## src/rtl/cpu_pkg.sv

```systemverilog
// Shared types for the accumulator CPU control path: opcode and phase
// encodings, the bundled strobe struct and the ALU-opcode classifier.
// No ports; imported by cpu_phase_cnt and cpu_seq_ctrl.
package cpu_pkg;

   localparam int OP_W = 3;
   localparam int PH_W = 3;

   typedef enum logic [OP_W-1:0] {
      OP_HLT = 3'b000,
      OP_SKZ = 3'b001,
      OP_ADD = 3'b010,
      OP_AND = 3'b011,
      OP_XOR = 3'b100,
      OP_LDA = 3'b101,
      OP_STO = 3'b110,
      OP_JMP = 3'b111
   } opcode_e;

   typedef enum logic [PH_W-1:0] {
      INST_ADDR  = 3'd0,
      INST_FETCH = 3'd1,
      INST_LOAD  = 3'd2,
      IDLE       = 3'd3,
      OP_ADDR    = 3'd4,
      OP_FETCH   = 3'd5,
      ALU_OP     = 3'd6,
      STORE      = 3'd7
   } phase_e;

   // The nine control strobes driven toward the datapath.
   typedef struct packed {
      logic sel;     // memory address mux: 1 = PC, 0 = IR operand
      logic rd;      // memory read
      logic wr;      // memory write
      logic ld_ir;   // instruction register load
      logic ld_ac;   // accumulator load
      logic inc_pc;  // PC increment
      logic ld_pc;   // PC load (jump)
      logic data_e;  // accumulator onto data bus
      logic halt;    // CPU halted
   } ctrl_t;

   // Opcodes that read an operand from memory and write the accumulator.
   function automatic logic is_aluop(input opcode_e op);
      return (op == OP_ADD) || (op == OP_AND) || (op == OP_XOR) || (op == OP_LDA);
   endfunction

endpackage

```

## src/rtl/cpu_phase_cnt.sv

```systemverilog
// Eight-phase wrapping counter with a sticky halted flag for the sequencer.
// Latency: phase advances on the clk edge where en=1; halted sets on the edge
// leaving OP_ADDR with hlt_op=1. en=0 freezes everything; halted ignores en.
// Ports: clk, rst (async, active-high), en, hlt_op (current opcode is HLT),
//        phase (current phase), halted (parked until reset).
module cpu_phase_cnt
   import cpu_pkg::*;
(
   input  logic   clk,
   input  logic   rst,
   input  logic   en,
   input  logic   hlt_op,
   output phase_e phase,
   output logic   halted
);

   phase_e phase_q, phase_d;
   logic   halted_q, halted_d;

   always_ff @(posedge clk or posedge rst) begin
      if (rst) begin
         phase_q  <= INST_ADDR;
         halted_q <= 1'b0;
      end else begin
         phase_q  <= phase_d;
         halted_q <= halted_d;
      end
   end

   // While halted the phase register is left at OP_ADDR, which is why the
   // debug phase output reads 4 for the whole halted period.
   always_comb begin
      phase_d  = phase_q;
      halted_d = halted_q;
      if (!halted_q && en) begin
         if (phase_q == OP_ADDR && hlt_op) begin
            halted_d = 1'b1;
         end else begin
            // 3-bit add wraps STORE back to INST_ADDR.
            phase_d = phase_e'(phase_q + 3'd1);
         end
      end
   end

   assign phase  = phase_q;
   assign halted = halted_q;

endmodule

```

## src/rtl/cpu_seq_ctrl.sv

```systemverilog
// Instruction sequencer for the 5-bit-address accumulator CPU: one
// instruction per eight enabled cycles, strobes decoded from phase/opcode.
// Latency: strobes are a combinational decode of the current phase (no
// extra cycle); en=0 stalls the phase so strobes are held at their level.
// Ports: clk, rst (async, active-high), en, opcode, zero in; sel, rd, wr,
//        ld_ir, ld_ac, inc_pc, ld_pc, data_e, halt, phase (debug) out.
module cpu_seq_ctrl
   import cpu_pkg::*;
#(
   parameter int OP_W = 3
) (
   input  logic            clk,
   input  logic            rst,
   input  logic            en,
   input  logic [OP_W-1:0] opcode,
   input  logic            zero,
   output logic            sel,
   output logic            rd,
   output logic            wr,
   output logic            ld_ir,
   output logic            ld_ac,
   output logic            inc_pc,
   output logic            ld_pc,
   output logic            data_e,
   output logic            halt,
   output logic [2:0]      phase
);

   opcode_e op;
   phase_e  cur_phase;
   logic    halted;
   logic    alu;
   ctrl_t   ctrl;

   // The opcode encoding is fixed at three bits.
   assign op  = opcode_e'(opcode);
   assign alu = is_aluop(op);

   cpu_phase_cnt u_phase_cnt (
      .clk    (clk),
      .rst    (rst),
      .en     (en),
      .hlt_op (op == OP_HLT),
      .phase  (cur_phase),
      .halted (halted)
   );

   // Phases 0-3 fetch the instruction and must not look at opcode, since
   // the IR is only stable once INST_LOAD has completed.
   always_comb begin
      ctrl = '0;
      if (halted) begin
         ctrl.sel  = 1'b1;
         ctrl.halt = 1'b1;
      end else begin
         case (cur_phase)
            INST_ADDR: begin
               ctrl.sel = 1'b1;
            end
            INST_FETCH: begin
               ctrl.sel = 1'b1;
               ctrl.rd  = 1'b1;
            end
            INST_LOAD, IDLE: begin
               ctrl.sel   = 1'b1;
               ctrl.rd    = 1'b1;
               ctrl.ld_ir = 1'b1;
            end
            OP_ADDR: begin
               // PC steps past every instruction here, HLT included, so a
               // restarted CPU resumes after the HLT.
               ctrl.inc_pc = 1'b1;
               ctrl.halt   = (op == OP_HLT);
            end
            OP_FETCH: begin
               ctrl.rd = alu;
            end
            ALU_OP: begin
               ctrl.rd     = alu;
               // zero is live, so a change during a stall shows immediately.
               ctrl.inc_pc = (op == OP_SKZ) && zero;
               ctrl.ld_pc  = (op == OP_JMP);
               ctrl.data_e = (op == OP_STO);
            end
            STORE: begin
               ctrl.rd     = alu;
               ctrl.ld_ac  = alu;
               // JMP raises both PC strobes; the PC block gives load priority.
               ctrl.ld_pc  = (op == OP_JMP);
               ctrl.inc_pc = (op == OP_JMP);
               ctrl.wr     = (op == OP_STO);
               ctrl.data_e = (op == OP_STO);
            end
         endcase
      end
   end

   assign sel    = ctrl.sel;
   assign rd     = ctrl.rd;
   assign wr     = ctrl.wr;
   assign ld_ir  = ctrl.ld_ir;
   assign ld_ac  = ctrl.ld_ac;
   assign inc_pc = ctrl.inc_pc;
   assign ld_pc  = ctrl.ld_pc;
   assign data_e = ctrl.data_e;
   assign halt   = ctrl.halt;
   assign phase  = 3'(cur_phase);

endmodule

```

## config.mk

```make
export PLATFORM = asap7
export DESIGN_NAME = cpu_seq_ctrl
export DESIGN_NICKNAME = d
export VERILOG_FILES = /design/src/rtl/cpu_pkg.sv /design/src/rtl/cpu_phase_cnt.sv /design/src/rtl/cpu_seq_ctrl.sv
export SDC_FILE = /design/constraint.sdc
export NUM_CORES = 1
export LEC_CHECK = 0
export BUFFER_PORTS_ARGS = -buffer_cell BUFx2_ASAP7_75t_R
export CAP_MARGIN = 20
export CELL_PAD_IN_SITES_DETAIL_PLACEMENT = 0
export CELL_PAD_IN_SITES_GLOBAL_PLACEMENT = 1
export CORE_MARGIN = 2.5
export CORE_UTILIZATION = 33
export CORNER = BC
export CTS_CLUSTER_DIAMETER = 15
export DETAILED_ROUTE_END_ITERATION = 7
export GPL_TIMING_DRIVEN = 0
export PLACE_DENSITY = 0.72
export SLEW_MARGIN = 20
export SYNTH_ARGS = -nofsm -noshare
export SYNTH_HDL_FRONTEND = slang
export SYNTH_HIERARCHICAL = 1
export SYNTH_MINIMUM_KEEP_SIZE = 0
export SYNTH_SLANG_ARGS = --single-unit
```

## constraint.sdc

```tcl
# times in ps, capacitances in fF
create_clock -name clk -period 170 [get_ports clk]
set_input_delay 17 -clock clk [delete_from_list [all_inputs] [get_ports clk]]
set_output_delay 17 -clock clk [all_outputs]
set_load 2 [all_outputs]
```

Word-level counts from Yosys, hierarchy flattened
Index checks and enable logic that the tools add are counted.
W data, S select, Z words.
- register bits: 4
- input bits: 7
- output and inout bits: 12
- add/sub/neg operators: 1
- equal/unequal tests: 14
- multiplexer cells: 11
- bitwise logic cells: 1
- reduce and logical (&&, ||, !) cells: 16
- operator list (operator ; count):
    $eq A3 B3 Y1 const B ; 8
    $eq A3 B2 Y1 const B ; 4
    $mux W1 ; 7
    $mux W7 ; 1
    $eq A3 B1 Y1 const B ; 2
    $logic_not A3 Y1 ; 2
    $reduce_or A3 Y1 ; 2
    $reduce_and A2 Y1 ; 2
    $reduce_or A2 Y1 ; 2
    $reduce_or A4 Y1 ; 1
    $add A3 B1 Y3 const B ; 1
    $logic_and A1 B1 Y1 ; 3
    $logic_or A1 B1 Y1 ; 3
    $pmux W1 S3 ; 1
    $mux W2 ; 1
    $pmux W1 S2 ; 1
    $logic_not A1 Y1 ; 1
    $not A1 Y1 ; 1

Depth between registers and ports, before layout
Gate-level depths: netlist of run 1.
- depth in word-level cells: 6
- depth in mapped cells: 5
- gate-level depth less buffers: 5

By module
Netlist of run 1, hierarchy kept.
- modules (own cells, without submodules) (module ; instances ; cells each ; area an instance (um^2)):
    cpu_phase_cnt ; 1 ; 20 ; 2.945
    cpu_seq_ctrl ; 1 ; 23 ; 2.449

Worst setup path after synthesis of run 1
No wires, ideal clock.
- path kind: register -> output
- from: register u_phase_cnt.phase_q[1], in the netlist u_phase_cnt/phase[1]
- to: output port wr
- arrival: 129.3 ps
- data required time: 153.0 ps
- setup slack: 23.7 ps
- stages on the path, launching flop included: 4
- cells stage by stage: DFFASRHQNx1 -> INVx1 -> AND3x4 -> AND5x2
- word-level cells in the longest chain between the ends: 3
- RTL lines (element ; RTL line ; source):
    start, declared ; cpu_phase_cnt.sv:17 ; phase_e phase_q, phase_d;
    start signal, assigned ; cpu_phase_cnt.sv:25 ; phase_q <= phase_d;
    $eq A3 B3 Y1 ; cpu_seq_ctrl.sv:56 ; case (cur_phase)
    $mux W1 ; cpu_seq_ctrl.sv:56 ;
    $mux W7 ; cpu_seq_ctrl.sv:52 ; if (halted) begin
    end, declared ; cpu_seq_ctrl.sv:19 ; output logic wr,
No other way between the ends.

Worst setup path after layout of run 1
- from: register u_phase_cnt.halted_q, in the netlist u_phase_cnt/halted
- to: output port inc_pc
- word-level cells in the longest chain between the ends: 1
- RTL lines (element ; RTL line ; source):
    start, declared ; cpu_phase_cnt.sv:18 ; logic halted_q, halted_d;
    start signal, assigned ; cpu_phase_cnt.sv:26 ; halted_q <= halted_d;
    $mux W7 ; cpu_seq_ctrl.sv:52 ;
    end, declared ; cpu_seq_ctrl.sv:22 ; output logic inc_pc,
No other way between the ends.

==> impl_metrics.tcl, run 1 <==
set metrics [dict create \
    outcome "complete, no violations" \
    yosys_warnings 33 \
    vias 509 \
    leakage_uw 0.00523 \
    slowest_delay_ps 44 \
    arrival_ps 150 \
    rsz0062_at_grt "true" \
    grt_pass1_vias 456 \
    holdWs_ps 6.23 \
    synth-seq-cells 4 \
    start_util 0.357 \
    grt_use_total 0.0227 \
    finalClockSkew_ps 1.08 \
    totalWireLength_um 149 \
    synth_area_sq_um 5.40 \
    setup_viol 0 \
    hold_viol 0 \
    cts_sinks 4 \
    maxCapViolations 0 \
    port_buffers 18 \
    maxSlewHeadroom 0.921 \
    slew_viol_final 0 \
    vias_per_cell 4.80 \
    r2r-end "u_phase_cnt/halted" \
    clk_pin_slew_ps 7 \
    grt_max_degree 9 \
    r2r-start "u_phase_cnt/phase[1]" \
    fin_crit_ps 167 \
    clock_latency_ps 25 \
    htree_levels 1 \
    final_cell_mix "BUFx2, BUFx3" \
    syn2layout_area_growth_pct 67.3 \
    path_delay_family "buffers and inverters" \
    cp_max_fo 4 \
    num_io_pins 19 \
    dieWidth_um 9.04 \
    worst-setup-path-type "flop to output pin" \
    utilization 0.597 \
    worstSetupEndpoint "inc_pc" \
    preCtsSetupSlack_ps 7.89 \
    grt_pass1_wl_um 224 \
    drc 0 \
    cp_slowest_cell "DFFASRHQNx1" \
    globalplace.congestion 0.475 \
    cp-start-kind "flop" \
    critPathRequiredTime_ps 153 \
    fin_setup_tns_ps 0 \
    p_per_area_mw_per_mm2 47800 \
    num-fill-cells 103 \
    r2r_cells 4 \
    cp_num_cells 6 \
    max_freq_mhz 5990 \
    drt_first_iter_violations 7 \
    die_y_um 9.04 \
    ys_types 24 \
    regToRegSetupSlack_ps 40 \
    place_inst 92 \
    seq_area_frac_synth 0.281 \
    root_buffer "BUFx2" \
    nNetsFinal 87 \
    end_kind "output pin" \
    dieArea_sq_um 81.8 \
    ant_nets 0 \
    post-route-period-util 0.982 \
    drive_gt1_frac 0.641 \
    core_area_sq_um 15.1 \
    syn_inst 43 \
    hpwl_um 120 \
    crit_chain "INVx2 > INVx4 > BUFx6f > AND3x1 > AO32x1 > BUFx3" \
    stdcell_count 106 \
    critPathBufInv 4 \
    postLayoutSetupSlackWorst_ps 3.11 \
    numCtsBuffers 3 \
    cts_buffer_depth 2 \
    antenna_cells 0 \
    hp-class "input pin to async pin" \
    cts_tree "done" \
    crit_path_start "u_phase_cnt/halted" \
    postSynthAreaPerCell_sq_um 0.125 \
    ir_drop_mv 8.57 \
    drtPass1Iterations 2 \
    overflow 0 \
    avgRoutedWirePerCell_um 1.41 \
    worst_pin_slew_ps 25.1 \
    final_common_cell "BUFx2" \
    row_count 14 \
]
[tightest hold or removal path, delay by kind of cell]
kind,cells,cell delay [ps]
buffers and inverters,3,34
[flip-flops by register name (all words and copies together), names as in the netlist]
register and flops:
u_phase_cnt/halted 1, u_phase_cnt/phase 3
[how the worst min path moves through the flow]
| stage | endpoint | slack [ps] | cells past startpoint |
|---|---|---|---|
| after CTS | u_phase_cnt/halted | 6 | 3 |
| after detailed placement | u_phase_cnt/halted | 26 | 2 |
| after global placement | u_phase_cnt/halted | 26 | 2 |
| after floorplan | u_phase_cnt/halted | 12 | 1 |
| after global routing | u_phase_cnt/phase[1] | 6 | 3 |
| final | u_phase_cnt/halted | 6 | 3 |
[report_power, final]
group | switching, uW | total (uW) | internal (uW)
Sequential | 13.3 | 75.9 | 62.6
Clock | 13.9 | 37.1 | 23.2
Combinational | 151 | 318 | 168
[cells in the mapped netlist]
cell type,instances,share of area
AND4x1,1,0.019
AOI211x1,1,0.032
AND5x2,1,0.054
AND4x2,1,0.022
NAND2x1,2,0.032
INVx4,1,0.016
OAI21x1,2,0.043
DFFASRHQNx1,4,0.28
NAND2x2,1,0.027
NOR2x1,1,0.016
AO21x1,2,0.032
OR2x2,3,0.049
TIEHIx1,1,0.0081
XNOR2x1,1,0.032
OR3x1,1,0.016
AND3x4,1,0.038
XOR2x2,1,0.030
OA211x2,1,0.022
AND3x1,4,0.065
INVx1,7,0.057
INVx2,1,0.011
AND2x2,3,0.049
NOR2x2,1,0.027
AO32x1,1,0.022
[layout make-up]
class	instances	area, sq um	share of cell area
Multi-Input combinational cell	29	3.38	0.375
Timing Repair Buffer	29	2.42	0.268
Sequential cell	4	1.52	0.168
Tap cell	28	0.816	0.0905
Inverter	9	0.496	0.0549
Clock buffer	3	0.219	0.0242
Tie cell	4	0.175	0.0194
[metal layers]
metal  GRT usage  routed length (um)  vias up
M7             0                   0        -
M6             0                   0        0
M5        0.0140                   9        0
M4        0.0195                  19       13
M3        0.0411                  71       28
M2        0.0382                  49      260
M1             -                   -      208
[logic make-up after synthesis]
kind of cell,synth area share
other cells,0.00811
xor+xnor,0.0622
compound gates,0.151
flops,0.281
buf+inv,0.0838
simple gates,0.414
[metrics by stage]
step / area (sq um) / power (uW)
3_5_place_dp: 7.65 / 321
5_1_grt: 9.03 / 452
2_1_floorplan: 5.53 / 252
3_3_place_gp: 7.65 / 320
6_report: 9.03 / 431
4_1_cts: 8.40 / 394
[repair_timing]
action                                  CTS  global route
setup buffers                             4             6
gates resized for setup                   3             4
endpoints found under the hold margin     4             0
hold buffers                              1             0
endpoints found under the setup margin    7             4
pin swaps                                 0             3
cloned                                    0             0
(Power assumes the default switching activity.)
==> run 2, diff against run 1 <==
CELL_PAD_IN_SITES_DETAIL_PLACEMENT = not set   (was 0)
CELL_PAD_IN_SITES_GLOBAL_PLACEMENT = not set   (was 1)
CORE_AREA = 2.5 2.5 6.6 6.8   (was not set)
CORE_MARGIN = not set   (was 2.5)
CORE_UTILIZATION = not set   (was 33)
DIE_AREA = 0 0 9.1 9.3   (was not set)
PLACE_DENSITY = 0.56   (was 0.72)
==> impl_metrics.tcl, run 2 (same netlist as run 1, synthesis figures left out) <==
set metrics [dict create \
    ir_drop_mv 11.2 \
    drtPass1Iterations 2 \
    hold_viol 0 \
    num_io_pins 19 \
    dieArea_sq_um 84.6 \
    vias_per_cell 4.51 \
    clock_latency_ps 26 \
    leakage_uw 0.00504 \
    outcome "complete, no violations" \
    overflow 0 \
    die_y_um 9.30 \
    finalClockSkew_ps 1.65 \
    cp-start-kind "flop" \
    cp_num_cells 5 \
    cp_max_fo 5 \
    r2r_cells 5 \
    fin_area_sq_um 8.94 \
    grt_max_degree 9 \
    grt_pass1_vias 494 \
    vias 483 \
    path_delay_family "flip-flops" \
    fin_crit_ps 168 \
    crit_chain "INVx2 > INVx4 > AND3x4 > AND4x2 > BUFx3" \
    maxCapViolations 0 \
    core_area_sq_um 16.4 \
    ant_nets 0 \
    port_buffers 18 \
    slowest_delay_ps 45 \
    critPathBufInv 3 \
    max_freq_mhz 5970 \
    slew_viol_final 0 \
    start_util 0.329 \
    htree_levels 1 \
    critPathRequiredTime_ps 153 \
    r2r-end "u_phase_cnt/halted" \
    cp_slowest_cell "DFFASRHQNx1" \
    clk_pin_slew_ps 8 \
    final_common_cell "BUFx2" \
    final_cell_mix "BUFx2, BUFx3" \
    antenna_cells 0 \
    hp-class "input pin to async pin" \
    totalWireLength_um 147 \
    syn2layout_area_growth_pct 65.7 \
    row_count 15 \
    grt_use_total 0.0228 \
    cts_sinks 4 \
    drc 0 \
    worst_pin_slew_ps 25.4 \
    drt_first_iter_violations 22 \
    setup_viol 0 \
    globalplace.congestion 0.477 \
    grt_pass1_wl_um 235 \
    stdcell_count 107 \
    r2r-start "u_phase_cnt/phase[2]" \
    post_dp_cell_area_sq_um 7.71 \
    regToRegSetupSlack_ps 41 \
    cts_tree "done" \
    nNetsFinal 86 \
    largest_reg_flops 3 \
    post-route-period-util 0.985 \
    avgRoutedWirePerCell_um 1.37 \
    maxSlewHeadroom 0.921 \
    hpwl_um 116 \
    dieWidth_um 9.10 \
    end_kind "output pin" \
    place_inst 94 \
    rsz0062_at_grt "true" \
    cts_buffer_depth 2 \
    arrival_ps 151 \
    worst-setup-path-type "flop to output pin" \
    holdWs_ps 4.53 \
    p_per_area_mw_per_mm2 47600 \
    numCtsBuffers 3 \
    root_buffer "BUFx2" \
    drive_gt1_frac 0.636 \
]
==> run 2: through the flow <==
| stage | setup TNS, ps | power [uW] | util | setup slack (ps) |
|---|---|---|---|---|
| floorplan | 0 | 252 | - | 23.7 |
| global placement | 0 | 320 | 0.470 | 8.27 |
| detailed placement | 0 | 319 | 0.470 | 8.51 |
| CTS | 0 | 417 | 0.533 | 1.07 |
| global route | -3.70 | 444 | 0.545 | -2.79 |
| finish | 0 | 425 | 0.545 | 2.47 |
==> run 2: worst max-delay path by stage <==
stage | startpoint | to | slack (ps)
5_1_grt | u_phase_cnt/halted | data_e | -3
3_3_place_gp | u_phase_cnt/phase[1] | wr | 8
2_1_floorplan | u_phase_cnt/phase[1] | wr | 24
4_1_cts | u_phase_cnt/halted | data_e | 1
6_report | u_phase_cnt/halted | data_e | 2
3_5_place_dp | u_phase_cnt/phase[1] | wr | 9
==> run 2: area by class of cell <==
type                    instances  area (sq um)
tie cells                       4         0.175
flip-flops and latches          4          1.52
multi-input cells              29          3.38
well taps                      30         0.875
inverters                       9         0.496
clock buffers                   3         0.219
fillers                       107          7.46
repair buffers                 28          2.27
==> run 2: tightest hold or removal path: stages <==
cell   delay (ps)
BUFx2          10
BUFx2          12
INVx1          12
==> run 2: where the power goes <==
part	internal [uW]	switching [uW]
combinational	162	149
sequential	62.6	13.8
clock	23.2	15.0
==> run 2: metal layers <==
metal / part of all wire / wire length, um / global-route usage
M2: 0.32 / 47 / 0.0383
M3: 0.48 / 70 / 0.0422
M4: 0.15 / 22 / 0.0213
M5: 0.048 / 7 / 0.0110
M6: 0 / 0 / 0
M7: 0 / 0 / 0
==> run 2: repair_timing <==
item	4_1_cts	5_1_grt
gates resized for setup	5	1
hold buffers	1	0
setup buffers	7	2
hold endpoints to repair	4	0
pin swaps	1	1
cloned	0	0
setup endpoints to repair	7	3
==> run 3, diff against run 2 <==
ABC_AREA = 1   (was not set)
CORE_AREA = not set   (was 2.5 2.5 6.6 6.8)
CORE_MARGIN = 2.5   (was not set)
CORE_UTILIZATION = 43   (was not set)
DIE_AREA = not set   (was 0 0 9.1 9.3)
PLACE_DENSITY = 0.67   (was 0.56)
==> impl_metrics.tcl, run 3 <==
set metrics [dict create \
    grt_pass1_vias 548 \
    stdcell_count 124 \
    synth_area_sq_um 7.00 \
    postLayoutSetupSlackWorst_ps 5.12 \
    root_buffer "BUFx2" \
    p_per_area_mw_per_mm2 6650 \
    cts_tree "done" \
    synth.top_cell.area_share 0.217 \
    htree_levels 1 \
    synthFlopType "DFFASRHQNx1" \
    drive_gt1_frac 0.656 \
    worst_pin_slew_ps 31.7 \
    synth_area_leaders "DFFASRHQNx1, NAND2x1, AND2x2, NAND2x2, NOR2x1" \
    m2_usage 0.0474 \
    hp-class "input pin to async pin" \
    seq_area_frac_synth 0.217 \
    synth-seq-cells 4 \
    hpwl_um 136 \
    port_buffers 18 \
    num-fill-cells 107 \
    cp_max_fo 7 \
    post-route-period-util 0.970 \
    die_y_um 9.03 \
    drtPass1Iterations 2 \
    maxSlewHeadroom 0.901 \
    grt_pass1_wl_um 249 \
    num_io_pins 19 \
    globalplace.congestion 0.480 \
    finalClockSkew_ps 1.07 \
    regArea_sq_um 1.52 \
    vias 577 \
    vias_per_cell 4.65 \
    preCtsSetupSlack_ps 11.7 \
    ys_types 22 \
    cts_sinks 4 \
    cts_buffer_depth 2 \
    yosysMostFrequentCell "NAND2x1" \
    overflow 0 \
    grt_max_degree 9 \
    place_inst 108 \
    dieArea_sq_um 81.6 \
    leakage_uw 0.00794 \
    cp-start-kind "flop" \
    maxCapViolations 0 \
    busiest_layer "M2" \
    synthTopCellsByCount "NAND2x1, AND2x2, NOR2x1, DFFASRHQNx1, INVx1" \
    totalWireLength_um 165 \
    nNetsFinal 105 \
    largest_reg_flops 3 \
    outcome "complete, no violations" \
    arrival_ps 148 \
    numCtsBuffers 3 \
    syn2layout_area_growth_pct 54.8 \
    clk_pin_slew_ps 8 \
    max_freq_mhz 6070 \
    gr-usage-m4 0.0164 \
    final_cell_mix "BUFx2, BUFx3, NAND2x1, AND2x2" \
    syn_inst 59 \
    antenna_cells 0 \
    row_count 14 \
    slew_viol_final 0 \
    final_common_cell "BUFx2" \
    end_kind "output pin" \
    worst-setup-path-type "flop to output pin" \
    grt_use_total 0.0253 \
    critPathRequiredTime_ps 153 \
    drc 0 \
    yosys_warnings 33 \
    setup_viol 0 \
    use_m3 0.0438 \
    dieWidth_um 9.03 \
    async_flop_share 1.00 \
    clock_latency_ps 25 \
    fin_setup_tns_ps 0 \
    drt_first_iter_violations 2 \
    postSynthAreaPerCell_sq_um 0.119 \
    fin_crit_ps 165 \
    ant_nets 0 \
    avgRoutedWirePerCell_um 1.33 \
    hold_viol 0 \
    ir_drop_mv 2.41 \
    multi_input_area_sq_um 4.64 \
    core_area_sq_um 15.1 \
    start_util 0.463 \
    synth_top_cell_by_area "DFFASRHQNx1" \
]
-- run 3: where the power goes --
part / internal [uW] / switching [uW] / total [uW]
Combinational: 5.19 / 7.49 / 12.7
Clock: 23.2 / 14.0 / 37.2
Sequential: 22.1 / 0 / 22.1
-- run 3: path summary, 6_finish.rpt --
path,from,endpoint,slack [ps],depth (start not counted)
worst max-delay path,u_phase_cnt/phase[0],ld_ac,5,6
worst min-delay path,rst,u_phase_cnt/phase[0],7,3
worst max register to register,u_phase_cnt/phase[2],u_phase_cnt/halted,42,6
worst min register to register,u_phase_cnt/halted,u_phase_cnt/halted,54,2
max in group asynchronous,rst,u_phase_cnt/phase[1],153,3
min in group clk,en,u_phase_cnt/halted,12,3
-- run 3: kinds of logic (layout without fill, tap and decap cells) --
kind of cell / after synthesis / count (layout) / share of synthesized area
simple gates: 32 / 32 / 0.502
buf+inv: 13 / 47 / 0.131
compound gates: 9 / 9 / 0.144
other cells: 1 / 4 / 0.00625
flops: 4 / 4 / 0.217
-- run 3: critical path, stage by stage, from the launching register on --
cell         delay (ps)
DFFASRHQNx1          41
BUFx6f               17
INVx6                 8
NAND2x2               8
NOR2x2                9
AND4x2               24
BUFx3                14
-- run 3: routing by layer --
layer | vias up | wire length, um | part of all wire
M7 | - | 0 | 0
M4 | 14 | 17 | 0.10
M2 | 286 | 59 | 0.36
M1 | 251 | - | -
M5 | 0 | 13 | 0.079
M6 | 0 | 0 | 0
M3 | 26 | 75 | 0.45
-- run 3: layout make-up --
cell class | count | area share
clock buffers | 3 | 0.0202
tie cells | 4 | 0.0162
multi-input cells | 41 | 0.428
inverters | 13 | 0.0888
flip-flops and latches | 4 | 0.140
repair buffers | 31 | 0.231
well taps | 28 | 0.0754
-- run 3: timing repair --
action,CTS,global route
setup endpoints to repair,7,5
resized for setup,2,4
hold buffers,1,0
setup buffers,7,5
hold endpoints to repair,4,0
-- run 3: per-stage QoR --
stage          hold slack, ps  power, uW  cell area (sq um)  utilization
3_5_place_dp             26.5       34.6               9.26        0.613
5_1_grt                  6.54       75.5               10.8        0.717
2_1_floorplan            12.3       29.0               7.13            -
4_1_cts                  6.83       72.3               10.2        0.679
3_3_place_gp             26.4       34.4               9.26        0.613
6_report                 6.52       72.0               10.8        0.717
